This run uses the ASAP7 PDK with modified .lib files. The gates' delay, capacitance and power values were changed, so the results differ from those of the original ASAP7. The other PDK files (.lef, .gds, wire RC) are unchanged.

[src/rtl/mips_pkg.sv]
// Shared definitions for the MIPS pipeline datapath.
//   NB_DATA / NB_REG_ADDRESS / N_REGS : register file geometry
//   REG_ZERO / REG_RA                 : hardwired-zero and link register indices
//   dump_state_t                      : register-dump sequencer states
package mips_pkg;
  localparam int NB_DATA        = 32;
  localparam int NB_REG_ADDRESS = 5;
  localparam int N_REGS         = 32;

  localparam logic [NB_REG_ADDRESS-1:0] REG_ZERO = 5'd0;
  localparam logic [NB_REG_ADDRESS-1:0] REG_RA   = 5'd31;

  typedef enum logic {
    DUMP_IDLE = 1'b0,
    DUMP_SEND = 1'b1
  } dump_state_t;
endpackage

[src/rtl/register_dump_seq.sv]
// Register dump sequencer: walks indices 0..N_REGS-1 under a valid/ready
// handshake after a start request.
//   i_clock, i_reset : clock, async active-high reset
//   i_start          : begin a dump (ignored while one is running)
//   i_ready          : consumer accepts the current word
//   o_idx            : register index being offered
//   o_valid, o_busy  : word on offer / sequence running (identical here)
//   o_last           : current word is register N_REGS-1
module register_dump_seq #(
  parameter int N_REGS         = mips_pkg::N_REGS,
  parameter int NB_REG_ADDRESS = mips_pkg::NB_REG_ADDRESS
) (
  input  logic                      i_clock,
  input  logic                      i_reset,
  input  logic                      i_start,
  input  logic                      i_ready,
  output logic [NB_REG_ADDRESS-1:0] o_idx,
  output logic                      o_valid,
  output logic                      o_last,
  output logic                      o_busy
);
  import mips_pkg::*;

  localparam logic [NB_REG_ADDRESS-1:0] LAST_IDX = NB_REG_ADDRESS'(N_REGS - 1);

  dump_state_t               state_q, state_d;
  logic [NB_REG_ADDRESS-1:0] idx_q, idx_d;

  always_ff @(posedge i_clock or posedge i_reset) begin
    if (i_reset) begin
      state_q <= DUMP_IDLE;
      idx_q   <= '0;
    end else begin
      state_q <= state_d;
      idx_q   <= idx_d;
    end
  end

  always_comb begin
    state_d = state_q;
    idx_d   = idx_q;
    o_valid = 1'b0;
    o_busy  = 1'b0;
    o_last  = 1'b0;
    unique case (state_q)
      DUMP_IDLE: begin
        if (i_start) begin
          state_d = DUMP_SEND;
          idx_d   = '0;
        end
      end
      DUMP_SEND: begin
        o_valid = 1'b1;
        o_busy  = 1'b1;
        o_last  = (idx_q == LAST_IDX);
        // Exit on the last transfer and park the index at 0 so it never wraps.
        if (i_ready) begin
          if (o_last) begin
            state_d = DUMP_IDLE;
            idx_d   = '0;
          end else begin
            idx_d = idx_q + 1'b1;
          end
        end
      end
      default: state_d = DUMP_IDLE;
    endcase
  end

  assign o_idx = idx_q;
endmodule

[src/rtl/register_file.sv]
// 32-entry MIPS general-purpose register file with write-through bypass
// and a debug dump port.
//   i_clock, i_reset            : clock, async active-high reset (clears array)
//   i_enable                    : pipeline step enable; gates writes and bypass
//   i_reg_write/_addr/_data     : write-back port (r0 writes dropped)
//   i_read_addr_a/b, o_read_data_a/b : combinational rs/rt reads
//   i_dump_start, i_dump_ready  : dump request / consumer ready
//   o_dump_valid/data/addr/last/busy : dump word stream (data/addr zero when idle)
module register_file #(
  parameter int NB_DATA        = mips_pkg::NB_DATA,
  parameter int NB_REG_ADDRESS = mips_pkg::NB_REG_ADDRESS,
  parameter int N_REGS         = mips_pkg::N_REGS
) (
  input  logic                      i_clock,
  input  logic                      i_reset,
  input  logic                      i_enable,
  input  logic                      i_reg_write,
  input  logic [NB_REG_ADDRESS-1:0] i_write_addr,
  input  logic [NB_DATA-1:0]        i_write_data,
  input  logic [NB_REG_ADDRESS-1:0] i_read_addr_a,
  input  logic [NB_REG_ADDRESS-1:0] i_read_addr_b,
  output logic [NB_DATA-1:0]        o_read_data_a,
  output logic [NB_DATA-1:0]        o_read_data_b,
  input  logic                      i_dump_start,
  input  logic                      i_dump_ready,
  output logic                      o_dump_valid,
  output logic [NB_DATA-1:0]        o_dump_data,
  output logic [NB_REG_ADDRESS-1:0] o_dump_addr,
  output logic                      o_dump_last,
  output logic                      o_dump_busy
);
  import mips_pkg::*;

  logic [NB_DATA-1:0]        regs [N_REGS];
  logic                      wr_en;
  logic [NB_REG_ADDRESS-1:0] dump_idx;

  assign wr_en = i_enable & i_reg_write & (i_write_addr != REG_ZERO);

  always_ff @(posedge i_clock or posedge i_reset) begin
    if (i_reset) begin
      for (int i = 0; i < N_REGS; i++) regs[i] <= '0;
    end else if (wr_en) begin
      regs[i_write_addr] <= i_write_data;
    end
  end

  // Same-cycle WB->ID forwarding; r0 wins over the bypass.
  always_comb begin
    o_read_data_a = regs[i_read_addr_a];
    if (wr_en && (i_read_addr_a == i_write_addr)) o_read_data_a = i_write_data;
    if (i_read_addr_a == REG_ZERO) o_read_data_a = '0;

    o_read_data_b = regs[i_read_addr_b];
    if (wr_en && (i_read_addr_b == i_write_addr)) o_read_data_b = i_write_data;
    if (i_read_addr_b == REG_ZERO) o_read_data_b = '0;
  end

  register_dump_seq #(
    .N_REGS        (N_REGS),
    .NB_REG_ADDRESS(NB_REG_ADDRESS)
  ) u_dump_seq (
    .i_clock(i_clock),
    .i_reset(i_reset),
    .i_start(i_dump_start),
    .i_ready(i_dump_ready),
    .o_idx  (dump_idx),
    .o_valid(o_dump_valid),
    .o_last (o_dump_last),
    .o_busy (o_dump_busy)
  );

  // Dump shows stored contents only (no bypass); zero outside a dump.
  assign o_dump_addr = o_dump_valid ? dump_idx : '0;
  assign o_dump_data = o_dump_valid ? regs[dump_idx] : '0;
endmodule

[config.mk]
export PLATFORM = asap7
export DESIGN_NAME = register_file
export DESIGN_NICKNAME = d
export VERILOG_FILES = /design/src/rtl/mips_pkg.sv /design/src/rtl/register_dump_seq.sv /design/src/rtl/register_file.sv
export SDC_FILE = /design/constraint.sdc
export NUM_CORES = 2
export LEC_CHECK = 0
export BUFFER_PORTS_ARGS = -buffer_cell BUFx2_ASAP7_75t_R
export CAP_MARGIN = 20
export CELL_PAD_IN_SITES_DETAIL_PLACEMENT = 1
export CELL_PAD_IN_SITES_GLOBAL_PLACEMENT = 1
export CORE_ASPECT_RATIO = 1.75
export CORE_UTILIZATION = 46
export CORNER = WC
export CTS_CLUSTER_SIZE = 8
export DETAILED_ROUTE_END_ITERATION = 6
export GPL_TIMING_DRIVEN = 0
export PLACE_DENSITY_LB_ADDON = 0.1
export SYNTH_ARGS = -nofsm -noshare
export SYNTH_HDL_FRONTEND = slang
export SYNTH_SLANG_ARGS = --single-unit
export WC_NLDM_LIB_FILES = /design/modified/asap7sc7p5t_AO_RVT_SS_nldm_211120.lib /design/modified/asap7sc7p5t_INVBUF_RVT_SS_nldm_220122.lib /design/modified/asap7sc7p5t_OA_RVT_SS_nldm_211120.lib /design/modified/asap7sc7p5t_SIMPLE_RVT_SS_nldm_211120.lib /design/modified/asap7sc7p5t_SEQ_RVT_SS_nldm_220123.lib
[constraint.sdc]
# times in ps, capacitances in fF
create_clock -name i_clock -period 4470 [get_ports i_clock]
set_clock_uncertainty 15 [all_clocks]
set_input_delay 447 -clock i_clock [delete_from_list [all_inputs] [get_ports i_clock]]
set_output_delay 447 -clock i_clock [all_outputs]
set_load 0.5 [all_outputs]
[asap7_excerpts/config.mk]
# Some lines of asap7/config.mk
# A value set with ?= is a default, which the design's own settings replace.
export DONT_USE_CELLS          = *x1p*_ASAP7* *xp*_ASAP7*
export DONT_USE_CELLS          += SDF* ICG*
export PLACE_DENSITY ?= 0.60
export MIN_ROUTING_LAYER       ?= M2
export MIN_CLK_ROUTING_LAYER   ?= M4
export MAX_ROUTING_LAYER       ?= M7
[asap7_excerpts/tech.lef]
# Some lines of asap7/lef/asap7_tech_1x_201209.lef
LAYER M2
  TYPE ROUTING ;
  DIRECTION HORIZONTAL ;
  WIDTH 0.018 ;
  PITCH 0.045 0.036 ;
END M2
LAYER M3
  TYPE ROUTING ;
  DIRECTION VERTICAL ;
  PITCH 0.036 ;
  WIDTH 0.018 ;
END M3
LAYER M4
  TYPE ROUTING ;
  DIRECTION HORIZONTAL ;
  PITCH 0.048 ;
  WIDTH 0.024 ;
END M4
LAYER M5
  TYPE ROUTING ;
  DIRECTION VERTICAL ;
  PITCH 0.048 ;
  WIDTH 0.024 ;
END M5
LAYER M6
  TYPE ROUTING ;
  DIRECTION HORIZONTAL ;
  PITCH 0.064 ;
  WIDTH 0.032 ;
END M6
LAYER M7
  TYPE ROUTING ;
  DIRECTION VERTICAL ;
  PITCH 0.064 ;
  WIDTH 0.032 ;
  TYPE ROUTING ;
  DIRECTION VERTICAL ;
END M7
# Some lines of asap7/lef/asap7sc7p5t_28_R_1x_220121a.lef
SITE asap7sc7p5t
  CLASS CORE ;
  SIZE 0.054 BY 0.270 ;
END asap7sc7p5t
[asap7_excerpts/setRC.tcl]
# Some lines of asap7/setRC.tcl
# Resistance in kohm and capacitance in fF, per um of wire. Final timing uses extracted values instead.
set_layer_rc -layer M2 -resistance 4.62311E-02 -capacitance 1.84542E-01
set_layer_rc -layer M3 -resistance 3.63251E-02 -capacitance 1.53955E-01
set_layer_rc -layer M4 -resistance 2.03083E-02 -capacitance 1.89434E-01
set_layer_rc -layer M5 -resistance 1.93005E-02 -capacitance 1.71593E-01
set_layer_rc -layer M6 -resistance 1.18619E-02 -capacitance 1.76146E-01
set_layer_rc -layer M7 -resistance 1.25311E-02 -capacitance 1.47030E-01
set_wire_rc -signal -resistance 3.23151E-02 -capacitance 1.73323E-01
set_wire_rc -clock -resistance 5.13971E-02 -capacitance 1.44549E-01
[asap7_excerpts/modified/cells.lib]
/* modified .lib: these are not the original PDK's values */
/* Excerpt of the modified library that the flow read. It holds, for a selection of cell families,
   the type with the most total area after synthesis. Some cells of the worst setup path after
   synthesis are included. Delay tables are given for some arcs of that path, cut to the rows and
   columns near its slews and loads. Of an arc's conditions, only those that set its delay on the
   path are kept. Further tables are examples, with their first few index points only. Units and
   nominal conditions, the same in each file, are given once. Everything else is left out. */
/* /design/modified/asap7sc7p5t_AO_RVT_SS_nldm_211120.lib (modified) */
library (asap7sc7p5t_AO_RVT_SS_nldm_211120) {
  delay_model : table_lookup;
  capacitive_load_unit (1,ff);
  leakage_power_unit : "1pW";
  time_unit : "1ps";
  voltage_unit : "1V";
  nom_voltage : 0.63;
  lu_table_template (delay_template_7x7_x1) {
    variable_1 : input_net_transition;
    variable_2 : total_output_net_capacitance;
  }
  cell (AO21x1_ASAP7_75t_R) {
    area : 0.08748;
    leakage_power () {
      value : 1483.88;
    }
    pin (Y) {
      direction : output;
      function : "(A1 * A2) + (B)";
      timing () {
        related_pin : "A1";
        timing_sense : positive_unate;
        timing_type : combinational;
        cell_rise (delay_template_7x7_x1) {
          index_1 ("5, 10, 20");
          index_2 ("0.72, 1.44");
          values ( \
            "19.8696, 24.0977", \
            "20.8864, 25.117", \
            "22.853, 27.056" \
          );
        }
      }
    }
    pin (A1) {
      direction : input;
      capacitance : 0.493926;
      rise_capacitance : 0.493926;
      fall_capacitance : 0.486778;
    }
    pin (A2) {
      direction : input;
      capacitance : 0.507122;
      rise_capacitance : 0.506893;
      fall_capacitance : 0.507122;
    }
    pin (B) {
      direction : input;
      capacitance : 0.507975;
      rise_capacitance : 0.504327;
      fall_capacitance : 0.507975;
    }
  }
}
/* /design/modified/asap7sc7p5t_INVBUF_RVT_SS_nldm_220122.lib (modified) */
library (asap7sc7p5t_INVBUF_RVT_SS_nldm_211120) {
  lu_table_template (delay_template_7x7_x1) {
    variable_1 : input_net_transition;
    variable_2 : total_output_net_capacitance;
  }
  cell (BUFx2_ASAP7_75t_R) {
    area : 0.0729;
    leakage_power () {
      value : 2791.13;
    }
    pin (Y) {
      direction : output;
      function : "A";
      timing () {
        related_pin : "A";
        timing_sense : positive_unate;
        timing_type : combinational;
        cell_fall (delay_template_7x7_x1) {
          index_1 ("20, 40, 80");
          index_2 ("1.44, 2.88, 5.76, 11.52");
          values ( \
            "46.1418, 52.6498, 63.7101, 84.0129", \
            "55.9849, 62.5037, 73.52, 93.6123", \
            "71.5205, 78.4714, 89.9116, 110.325" \
          );
        }
      }
    }
    pin (A) {
      direction : input;
      capacitance : 0.63819;
      rise_capacitance : 0.63819;
      fall_capacitance : 0.638033;
    }
  }
  cell (BUFx3_ASAP7_75t_R) {
    area : 0.08748;
    pin (Y) {
      direction : output;
      function : "A";
      timing () {
        related_pin : "A";
        timing_sense : positive_unate;
        timing_type : combinational;
        cell_fall (delay_template_7x7_x1) {
          index_1 ("5, 10, 20, 40, 80");
          index_2 ("5.76, 11.52");
          values ( \
            "47.3922, 61.35", \
            "49.6423, 63.6317", \
            "54.7826, 68.7835", \
            "64.5102, 78.5054", \
            "80.1423, 94.4502" \
          );
        }
      }
    }
    pin (A) {
      direction : input;
      capacitance : 0.740511;
      rise_capacitance : 0.740447;
      fall_capacitance : 0.740511;
    }
  }
  cell (INVx1_ASAP7_75t_R) {
    area : 0.04374;
    leakage_power () {
      value : 594.013;
    }
    pin (Y) {
      direction : output;
      function : "!A";
      timing () {
        related_pin : "A";
        timing_sense : negative_unate;
        timing_type : combinational;
        cell_rise (delay_template_7x7_x1) {
          index_1 ("5, 10");
          index_2 ("0.72, 1.44, 2.88");
          values ( \
            "10.1348, 14.9158, 24.3563", \
            "11.9396, 16.7536, 26.2049" \
          );
        }
      }
    }
    pin (A) {
      direction : input;
      capacitance : 0.549828;
      rise_capacitance : 0.549828;
      fall_capacitance : 0.549206;
    }
  }
}
/* /design/modified/asap7sc7p5t_OA_RVT_SS_nldm_211120.lib (modified) */
library (asap7sc7p5t_OA_RVT_SS_nldm_211120) {
  lu_table_template (delay_template_7x7_x1) {
    variable_1 : input_net_transition;
    variable_2 : total_output_net_capacitance;
  }
  power_lut_template (power_template_7x7_x1) {
    variable_1 : input_transition_time;
    variable_2 : total_output_net_capacitance;
  }
  cell (OA211x2_ASAP7_75t_R) {
    area : 0.11664;
    leakage_power () {
      value : 1952.91;
    }
    pin (Y) {
      direction : output;
      function : "(A1 * B * C) + (A2 * B * C)";
      internal_power () {
        related_pin : "C";
        when : "(!A1 * A2 * B)";
        rise_power (power_template_7x7_x1) {
          index_1 ("5, 10, 20");
          index_2 ("1.44, 2.88, 5.76");
          values ( \
            "0.161508, 0.165741, 0.171759", \
            "0.160749, 0.164994, 0.171068", \
            "0.159412, 0.163994, 0.169982" \
          );
        }
      }
    }
    pin (A1) {
      direction : input;
      capacitance : 0.38464;
      rise_capacitance : 0.382546;
      fall_capacitance : 0.38464;
    }
    pin (A2) {
      direction : input;
      capacitance : 0.409193;
      rise_capacitance : 0.409193;
      fall_capacitance : 0.40881;
    }
    pin (B) {
      direction : input;
      capacitance : 0.310201;
      rise_capacitance : 0.310201;
      fall_capacitance : 0.305945;
    }
    pin (C) {
      direction : input;
      capacitance : 0.318883;
      rise_capacitance : 0.318883;
      fall_capacitance : 0.313029;
    }
  }
  cell (OA22x2_ASAP7_75t_R) {
    area : 0.1458;
    pin (Y) {
      direction : output;
      function : "(A1 * B1) + (A1 * B2) + (A2 * B1) + (A2 * B2)";
      timing () {
        related_pin : "B2";
        timing_sense : positive_unate;
        timing_type : combinational;
        when : "(A1 * !A2 * !B1)";
        cell_fall (delay_template_7x7_x1) {
          index_1 ("10, 20, 40");
          index_2 ("1.44, 2.88, 5.76");
          values ( \
            "60.896, 69.2916, 82.8015", \
            "65.1668, 73.5531, 87.0898", \
            "74.9807, 83.1322, 96.6782" \
          );
        }
      }
    }
    pin (A1) {
      direction : input;
      capacitance : 0.429683;
      rise_capacitance : 0.426176;
      fall_capacitance : 0.429683;
    }
    pin (A2) {
      direction : input;
      capacitance : 0.46211;
      rise_capacitance : 0.462054;
      fall_capacitance : 0.46211;
    }
    pin (B1) {
      direction : input;
      capacitance : 0.391637;
      rise_capacitance : 0.391637;
      fall_capacitance : 0.391305;
    }
    pin (B2) {
      direction : input;
      capacitance : 0.436339;
      rise_capacitance : 0.436339;
      fall_capacitance : 0.43192;
    }
  }
}
/* /design/modified/asap7sc7p5t_SIMPLE_RVT_SS_nldm_211120.lib (modified) */
library (asap7sc7p5t_SIMPLE_RVT_SS_nldm_211120) {
  lu_table_template (delay_template_7x7_x1) {
    variable_1 : input_net_transition;
    variable_2 : total_output_net_capacitance;
  }
  power_lut_template (power_template_7x7_x1) {
    variable_1 : input_transition_time;
    variable_2 : total_output_net_capacitance;
  }
  cell (AND2x2_ASAP7_75t_R) {
    area : 0.08748;
    leakage_power () {
      value : 2529.48;
    }
    pin (Y) {
      direction : output;
      function : "(A * B)";
      timing () {
        related_pin : "A";
        timing_sense : positive_unate;
        timing_type : combinational;
        cell_rise (delay_template_7x7_x1) {
          index_1 ("5, 10");
          index_2 ("1.44, 2.88");
          values ( \
            "25.4984, 30.6112", \
            "26.7834, 31.8936" \
          );
        }
      }
    }
    pin (A) {
      direction : input;
      capacitance : 0.554895;
      rise_capacitance : 0.554895;
      fall_capacitance : 0.542071;
    }
    pin (B) {
      direction : input;
      capacitance : 0.608081;
      rise_capacitance : 0.607461;
      fall_capacitance : 0.608081;
    }
  }
  cell (NAND2x1_ASAP7_75t_R) {
    area : 0.08748;
    leakage_power () {
      value : 1040.3;
    }
    pin (Y) {
      direction : output;
      function : "(!A) + (!B)";
      timing () {
        related_pin : "A";
        timing_sense : negative_unate;
        timing_type : combinational;
        cell_rise (delay_template_7x7_x1) {
          index_1 ("5, 10");
          index_2 ("0.72, 1.44, 2.88");
          values ( \
            "15.2472, 20.0818, 29.5474", \
            "16.9219, 21.7981, 31.303" \
          );
        }
      }
      internal_power () {
        related_pin : "B";
        rise_power (power_template_7x7_x1) {
          index_1 ("5, 10");
          index_2 ("0.72, 1.44, 2.88");
          values ( \
            "0.154834, 0.159677, 0.1632", \
            "0.148475, 0.154539, 0.158739" \
          );
        }
      }
    }
    pin (A) {
      direction : input;
      capacitance : 0.860156;
      rise_capacitance : 0.860156;
      fall_capacitance : 0.829951;
    }
    pin (B) {
      direction : input;
      capacitance : 0.859733;
      rise_capacitance : 0.859647;
      fall_capacitance : 0.859733;
    }
  }
  cell (NOR2x1_ASAP7_75t_R) {
    area : 0.08748;
    leakage_power () {
      value : 1027.92;
    }
    pin (Y) {
      direction : output;
      function : "(!A * !B)";
      timing () {
        related_pin : "A";
        timing_sense : negative_unate;
        timing_type : combinational;
        cell_rise (delay_template_7x7_x1) {
          index_1 ("5, 10");
          index_2 ("0.72, 1.44, 2.88");
          values ( \
            "12.5502, 16.7353, 25.0142", \
            "14.0191, 18.2353, 26.5481" \
          );
        }
      }
    }
    pin (A) {
      direction : input;
      capacitance : 1.10004;
      rise_capacitance : 1.06832;
      fall_capacitance : 1.10004;
    }
    pin (B) {
      direction : input;
      capacitance : 1.11812;
      rise_capacitance : 1.11812;
      fall_capacitance : 1.1161;
    }
  }
  cell (OR3x1_ASAP7_75t_R) {
    area : 0.08748;
    leakage_power () {
      value : 1418.05;
    }
    pin (Y) {
      direction : output;
      function : "(A) + (B) + (C)";
    }
    pin (A) {
      direction : input;
      capacitance : 0.505245;
      rise_capacitance : 0.505245;
      fall_capacitance : 0.504564;
    }
    pin (B) {
      direction : input;
      capacitance : 0.470031;
      rise_capacitance : 0.463964;
      fall_capacitance : 0.470031;
    }
    pin (C) {
      direction : input;
      capacitance : 0.47051;
      rise_capacitance : 0.462291;
      fall_capacitance : 0.47051;
    }
  }
  cell (OR4x1_ASAP7_75t_R) {
    area : 0.10206;
    pin (Y) {
      direction : output;
      function : "(A) + (B) + (C) + (D)";
      timing () {
        related_pin : "C";
        timing_sense : positive_unate;
        timing_type : combinational;
        cell_fall (delay_template_7x7_x1) {
          index_1 ("10, 20");
          index_2 ("0.72, 1.44");
          values ( \
            "55.6951, 61.883", \
            "57.5266, 63.7074" \
          );
        }
      }
    }
    pin (A) {
      direction : input;
      capacitance : 0.509669;
      rise_capacitance : 0.509669;
      fall_capacitance : 0.507076;
    }
    pin (B) {
      direction : input;
      capacitance : 0.46909;
      rise_capacitance : 0.463203;
      fall_capacitance : 0.46909;
    }
    pin (C) {
      direction : input;
      capacitance : 0.465385;
      rise_capacitance : 0.458111;
      fall_capacitance : 0.465385;
    }
    pin (D) {
      direction : input;
      capacitance : 0.48295;
      rise_capacitance : 0.474068;
      fall_capacitance : 0.48295;
    }
  }
  cell (TIEHIx1_ASAP7_75t_R) {
    area : 0.04374;
    leakage_power () {
      value : 0.970527;
    }
    pin (H) {
      direction : output;
      function : "1";
    }
  }
  cell (XNOR2x2_ASAP7_75t_R) {
    area : 0.16038;
    leakage_power () {
      value : 3017.56;
    }
    pin (Y) {
      direction : output;
      function : "(A * B) + (!A * !B)";
      timing () {
        related_pin : "A";
        timing_sense : positive_unate;
        timing_type : combinational;
        when : "B";
        cell_rise (delay_template_7x7_x1) {
          index_1 ("5, 10, 20");
          index_2 ("1.44, 2.88");
          values ( \
            "44.794, 53.0607", \
            "46.653, 54.9227", \
            "50.3169, 58.5714" \
          );
        }
      }
    }
    pin (A) {
      direction : input;
      capacitance : 1.07361;
      rise_capacitance : 1.07264;
      fall_capacitance : 1.07361;
    }
    pin (B) {
      direction : input;
      capacitance : 1.02196;
      rise_capacitance : 1.02196;
      fall_capacitance : 0.920641;
    }
  }
}
/* /design/modified/asap7sc7p5t_SEQ_RVT_SS_nldm_220123.lib (modified) */
library (asap7sc7p5t_SEQ_RVT_SS_nldm_220123) {
  lu_table_template (delay_template_7x7) {
    variable_1 : input_net_transition;
    variable_2 : total_output_net_capacitance;
  }
  power_lut_template (passive_power_template_7x1) {
    variable_1 : input_transition_time;
  }
  cell (DFFASRHQNx1_ASAP7_75t_R) {
    area : 0.37908;
    leakage_power () {
      value : 4524.96;
    }
    pin (QN) {
      direction : output;
      function : "IQN";
      timing () {
        related_pin : "CLK";
        timing_sense : non_unate;
        timing_type : rising_edge;
        cell_rise (delay_template_7x7) {
          index_1 ("5, 10");
          index_2 ("0.72, 1.44");
          values ( \
            "92.7557, 102.757", \
            "95.0213, 105.04" \
          );
        }
      }
    }
    pin (CLK) {
      direction : input;
      capacitance : 0.360205;
      rise_capacitance : 0.360205;
      fall_capacitance : 0.359719;
      internal_power () {
        when : "(!D * !RESETN * !SETN * !QN)";
        rise_power (passive_power_template_7x1) {
          index_1 ("5, 10, 20");
          values ( \
            "0.2059, 0.204375, 0.20196" \
          );
        }
      }
    }
    pin (D) {
      direction : input;
      capacitance : 0.438083;
      rise_capacitance : 0.438083;
      fall_capacitance : 0.433005;
    }
    pin (RESETN) {
      direction : input;
      capacitance : 0.584341;
      rise_capacitance : 0.584341;
      fall_capacitance : 0.581885;
    }
    pin (SETN) {
      direction : input;
      capacitance : 0.85192;
      rise_capacitance : 0.85192;
      fall_capacitance : 0.851497;
    }
    ff (IQN,IQNN) {
      clear : "!SETN";
      clocked_on : "CLK";
      next_state : "!D";
      preset : "!RESETN";
    }
  }
}
# results with the modified .lib
==> Use of the excerpt's cells after synthesis <==
{ "synth_cells_by_type": {"columns": ["lib_cell", "n", "area_um2"], "rows": [
  ["DFFASRHQNx1", 998, 378.322],
  ["NAND2x1", 1808, 158.164],
  ["OA211x2", 1300, 151.632],
  ["AO21x1", 885, 77.420],
  ["BUFx2", 935, 68.162],
  ["OR3x1", 472, 41.291],
  ["INVx1", 715, 31.274],
  ["NOR2x1", 185, 16.184],
  ["AND2x2", 135, 11.810],
  ["BUFx3", 96, 8.398],
  ["OR4x1", 31, 3.164],
  ["XNOR2x2", 14, 2.245],
  ["OA22x2", 12, 1.750],
  ["TIEHIx1", 1, 0.044],
  ["other types (26)", 1596, 170.630],
  ["total", 9183, 1120.488]
]} }

==> Slew, load and delay along the worst setup path after synthesis <==
OpenSTA, ideal clock, no wires.
{ "synth_launch": {"path_kind": "input port to output port", "port_arrival_ps": 447.0} }
{ "synth_path_arcs": {"columns": ["lib_cell", "pins", "edges", "input_transition_ps", "output_load_fF", "cell_delay_ps"], "rows": [
  ["BUFx3", "A to Y", "fall to fall", 0.0, 6.06, 45.9],
  ["BUFx3", "A to Y", "fall to fall", 38.4, 6.82, 66.3],
  ["BUFx2", "A to Y", "fall to fall", 42.1, 7.49, 80.4],
  ["OA211x2", "B to Y", "fall to fall", 61.7, 0.44, 102.2],
  ["OA21x2", "A1 to Y", "fall to fall", 28.8, 0.47, 57.2],
  ["OR4x1", "C to Y", "fall to fall", 19.6, 0.43, 55.0],
  ["OA22x2", "B2 to Y", "fall to fall", 19.3, 0.64, 60.2],
  ["BUFx2", "A to Y", "fall to fall", 22.4, 0.50, 43.1]
]} }
{ "synth_capture": {"arrival_ps": 957.3, "required_ps": 4008.0, "setup_slack_ps": 3050.7} }

# results with the modified .lib
==> metrics <==
outcome finished, violations left; failing checks slew limit; H-tree depth 4; CTS Buffer Depth 4; Via density 11.1; IO Count 157; Final Hold Fails 0; synthesized instance count 9183; period utilization between 40 and 50%; Logic pwr share between 40 and 50%; setup bufs post-CTS 0; critical setup path kind input pin to output port; Slew HR -9.76%; fmax 0.514 GHz; Worst Path Required 4008 ps; most common cell after layout, fill and taps aside NAND2x1; initial core utilization 46.2%; end-of-flow core utilization 52.3%; critical path's slowest cell BUFx2; CTS Hold Bufs 0; vias in the first global route 98800; post-synthesis average cell area 0.122 um^2; final wirelength 79100 um; post-route ant nets 0; port bufs ~150; Synth Register Bits 998; commonest cells after routing, fill and taps aside NAND2x1 (1808), OA211x2 (1300), OA21x2 (1095); Critical Path Fanout Max 10; Unique masters post-synth 40; CTS tree done; largest stage delay on the critical path 207 ps; Pins Over Slew Limit 11; post_cts resized 0; CP Capture Type output port; cell mode on critical path BUFx2; Iter 0 DRT Violations 4812; clock input transition at the sequential cells of the worst setup and hold paths 21 ps; worst skew pair latency 270 ps; CTS Sinks 998; drt wl/cell about 7 um; Ant. Diodes 0; GR peak layer M3; power density over the cells 1070 nW/um^2; cell row count 241; Fin Setup TNS 0 ps; Placeable Area 2420 um^2; Peak VDD IR 0.722 mV; hold path cells 2; M3 GRT Util about 59%; RePlAce Congestion about 1; first-pass GRT wire length 95900 um; RSZ-0062 raised after global routing false; router iterations before antenna repair 7; reg2reg path depth 7; largest net degree at the start of global routing 67; CP cell instances BUFx2, BUFx2, BUFx2, NAND2x1, BUFx2, OAI22x1, OR3x1, AND4x1, OA31x2, BUFx2; Seq pwr share 20.1%; nets 10600; worst path arrival time 1483 ps; DIE HEIGHT 67.3 um; synth warn 1; remaining global-route overflow 0; area growth from synthesis to layout 13.2%; critical path launch point type input pin; Max-Cap Viols 0; Synth Cell Area 1120 um^2; share of cells above drive strength 1 slightly below 40%; leakage approximately 14000 nW; hold crit path type flip-flop to flip-flop; sequential fraction of the synthesis area 33.8%; worst slew pin tran 351 ps; min Tclk post-route slightly below 2000 ps; Finish-stage setup viols 0; DRC 0; Die W 39.3 um; DIE AREA 2650 um^2; total track usage between 30% and 40%; net load switching power 0.509 mW; M4 usage 21.2%; Net Sw Frac between 30% and 40%; Int Pwr 0.833 mW; clock share of power 31.7%; M2 Use GR 49.1%; CTS root buf BUFx16f; DP HPWL 62300 um; CTS Buf Count 150; Via Count between 100k and 150k
[registers in the layout, indices dropped and copies added, names as in the netlist]
name and cells:
u_dump_seq.o_idx 5, u_dump_seq.state_q 1, regs 992
[worst max-delay path: cells and delay by family]
family	cells	cell delay (ps)
buffers and inverters	5	556
and+or+nand+nor	3	298
AOI/OAI and AO/OA	2	149
[cells in the mapped netlist]
library cell	instances	area (um^2)
AND2x2	135	11.8
AND3x1	135	11.8
AND4x1	17	1.74
AND5x1	1	0.117
AO21x1	885	77.4
AO221x1	69	10.1
AO222x2	1	0.175
AO22x1	11	1.44
AO31x2	2	0.467
AO32x1	60	7.00
AO33x2	2	0.292
AOI211x1	6	1.05
AOI21x1	1	0.117
AOI221x1	4	0.816
AOI22x1	4	0.583
BUFx12f	3	0.787
BUFx2	935	68.2
BUFx3	96	8.40
BUFx4f	4	0.467
BUFx6f	11	1.60
DFFASRHQNx1	998	378
INVx1	715	31.3
INVx2	3	0.175
INVx3	1	0.0729
NAND2x1	1808	158
NOR2x1	185	16.2
OA211x2	1300	152
OA21x2	1095	112
OA22x2	12	1.75
OA31x2	8	1.75
OA33x2	31	4.52
OAI21x1	15	1.75
OAI22x1	37	5.39
OR2x2	72	6.30
OR3x1	472	41.3
OR4x1	31	3.16
OR5x1	2	0.233
TIEHIx1	1	0.0437
XNOR2x2	14	2.25
XOR2x2	1	0.160
[final cells by class]
cell class	count	area, um^2
buffer	1049	79.4
clock inverter	4	1.95
clock buffer	155	65.5
inverter	719	31.6
tap	603	17.6
sequential	998	378
fill	17400	1160
timing repair buffer	172	19.1
tie	998	43.7
multi-input combinational	6416	631
[metrics by stage]
stage               std cells  total power, mW  hold slack, ps  setup WS (ps)  area (um^2)
floorplan               10200            0.679            94.4           1895         1160
detailed placement      11000            0.879             115           2610         1200
global route            11100             1.33             120           2595         1270
global placement        10900            0.881             115            905         1190
finish                  11100             1.36             117           2525         1270
CTS                     11100             1.30             117           2610         1270
[final timing paths]
kind                                                         to  slack, ps                            start
min in group asynchronous                 regs[460]$_DFFE_PP0P_        212                          i_reset
worst max register to register  u_dump_seq.o_idx[1]$_DFFE_PP0P_       3581  u_dump_seq.o_idx[1]$_DFFE_PP0P_
worst min-delay path                      regs[483]$_DFFE_PP0P_        117            regs[483]$_DFFE_PP0P_
worst max-delay path                          o_read_data_a[15]       2525                 i_read_addr_a[0]
max in group asynchronous                 regs[980]$_DFFE_PP0P_       3645                          i_reset
worst min register to register            regs[483]$_DFFE_PP0P_        117            regs[483]$_DFFE_PP0P_
[power groups by stage]
stage | clock network [mW] | logic, mW | registers, mW
finish | 0.430 | 0.654 | 0.273
global route | 0.434 | 0.628 | 0.272
CTS | 0.425 | 0.607 | 0.269
detailed placement | 0 | 0.606 | 0.273
global placement | 0 | 0.599 | 0.282
floorplan | 0 | 0.417 | 0.262
[cells by family after synthesis]
group	Yosys count	share of synthesized area [%]
compound gates	3543	33.7
simple gates	2858	22.4
flops	998	33.8
xor+xnor	15	0.215
buf+inv	1768	9.90
other cells	1	0.00390
[routing by layer]
layer	wire [um]	share of wire [%]
M2	15600	20
M3	31600	40
M4	14000	18
M5	14000	18
M6	1220	1.5
M7	2700	3.4
Power figures use the tool's default switching activity.
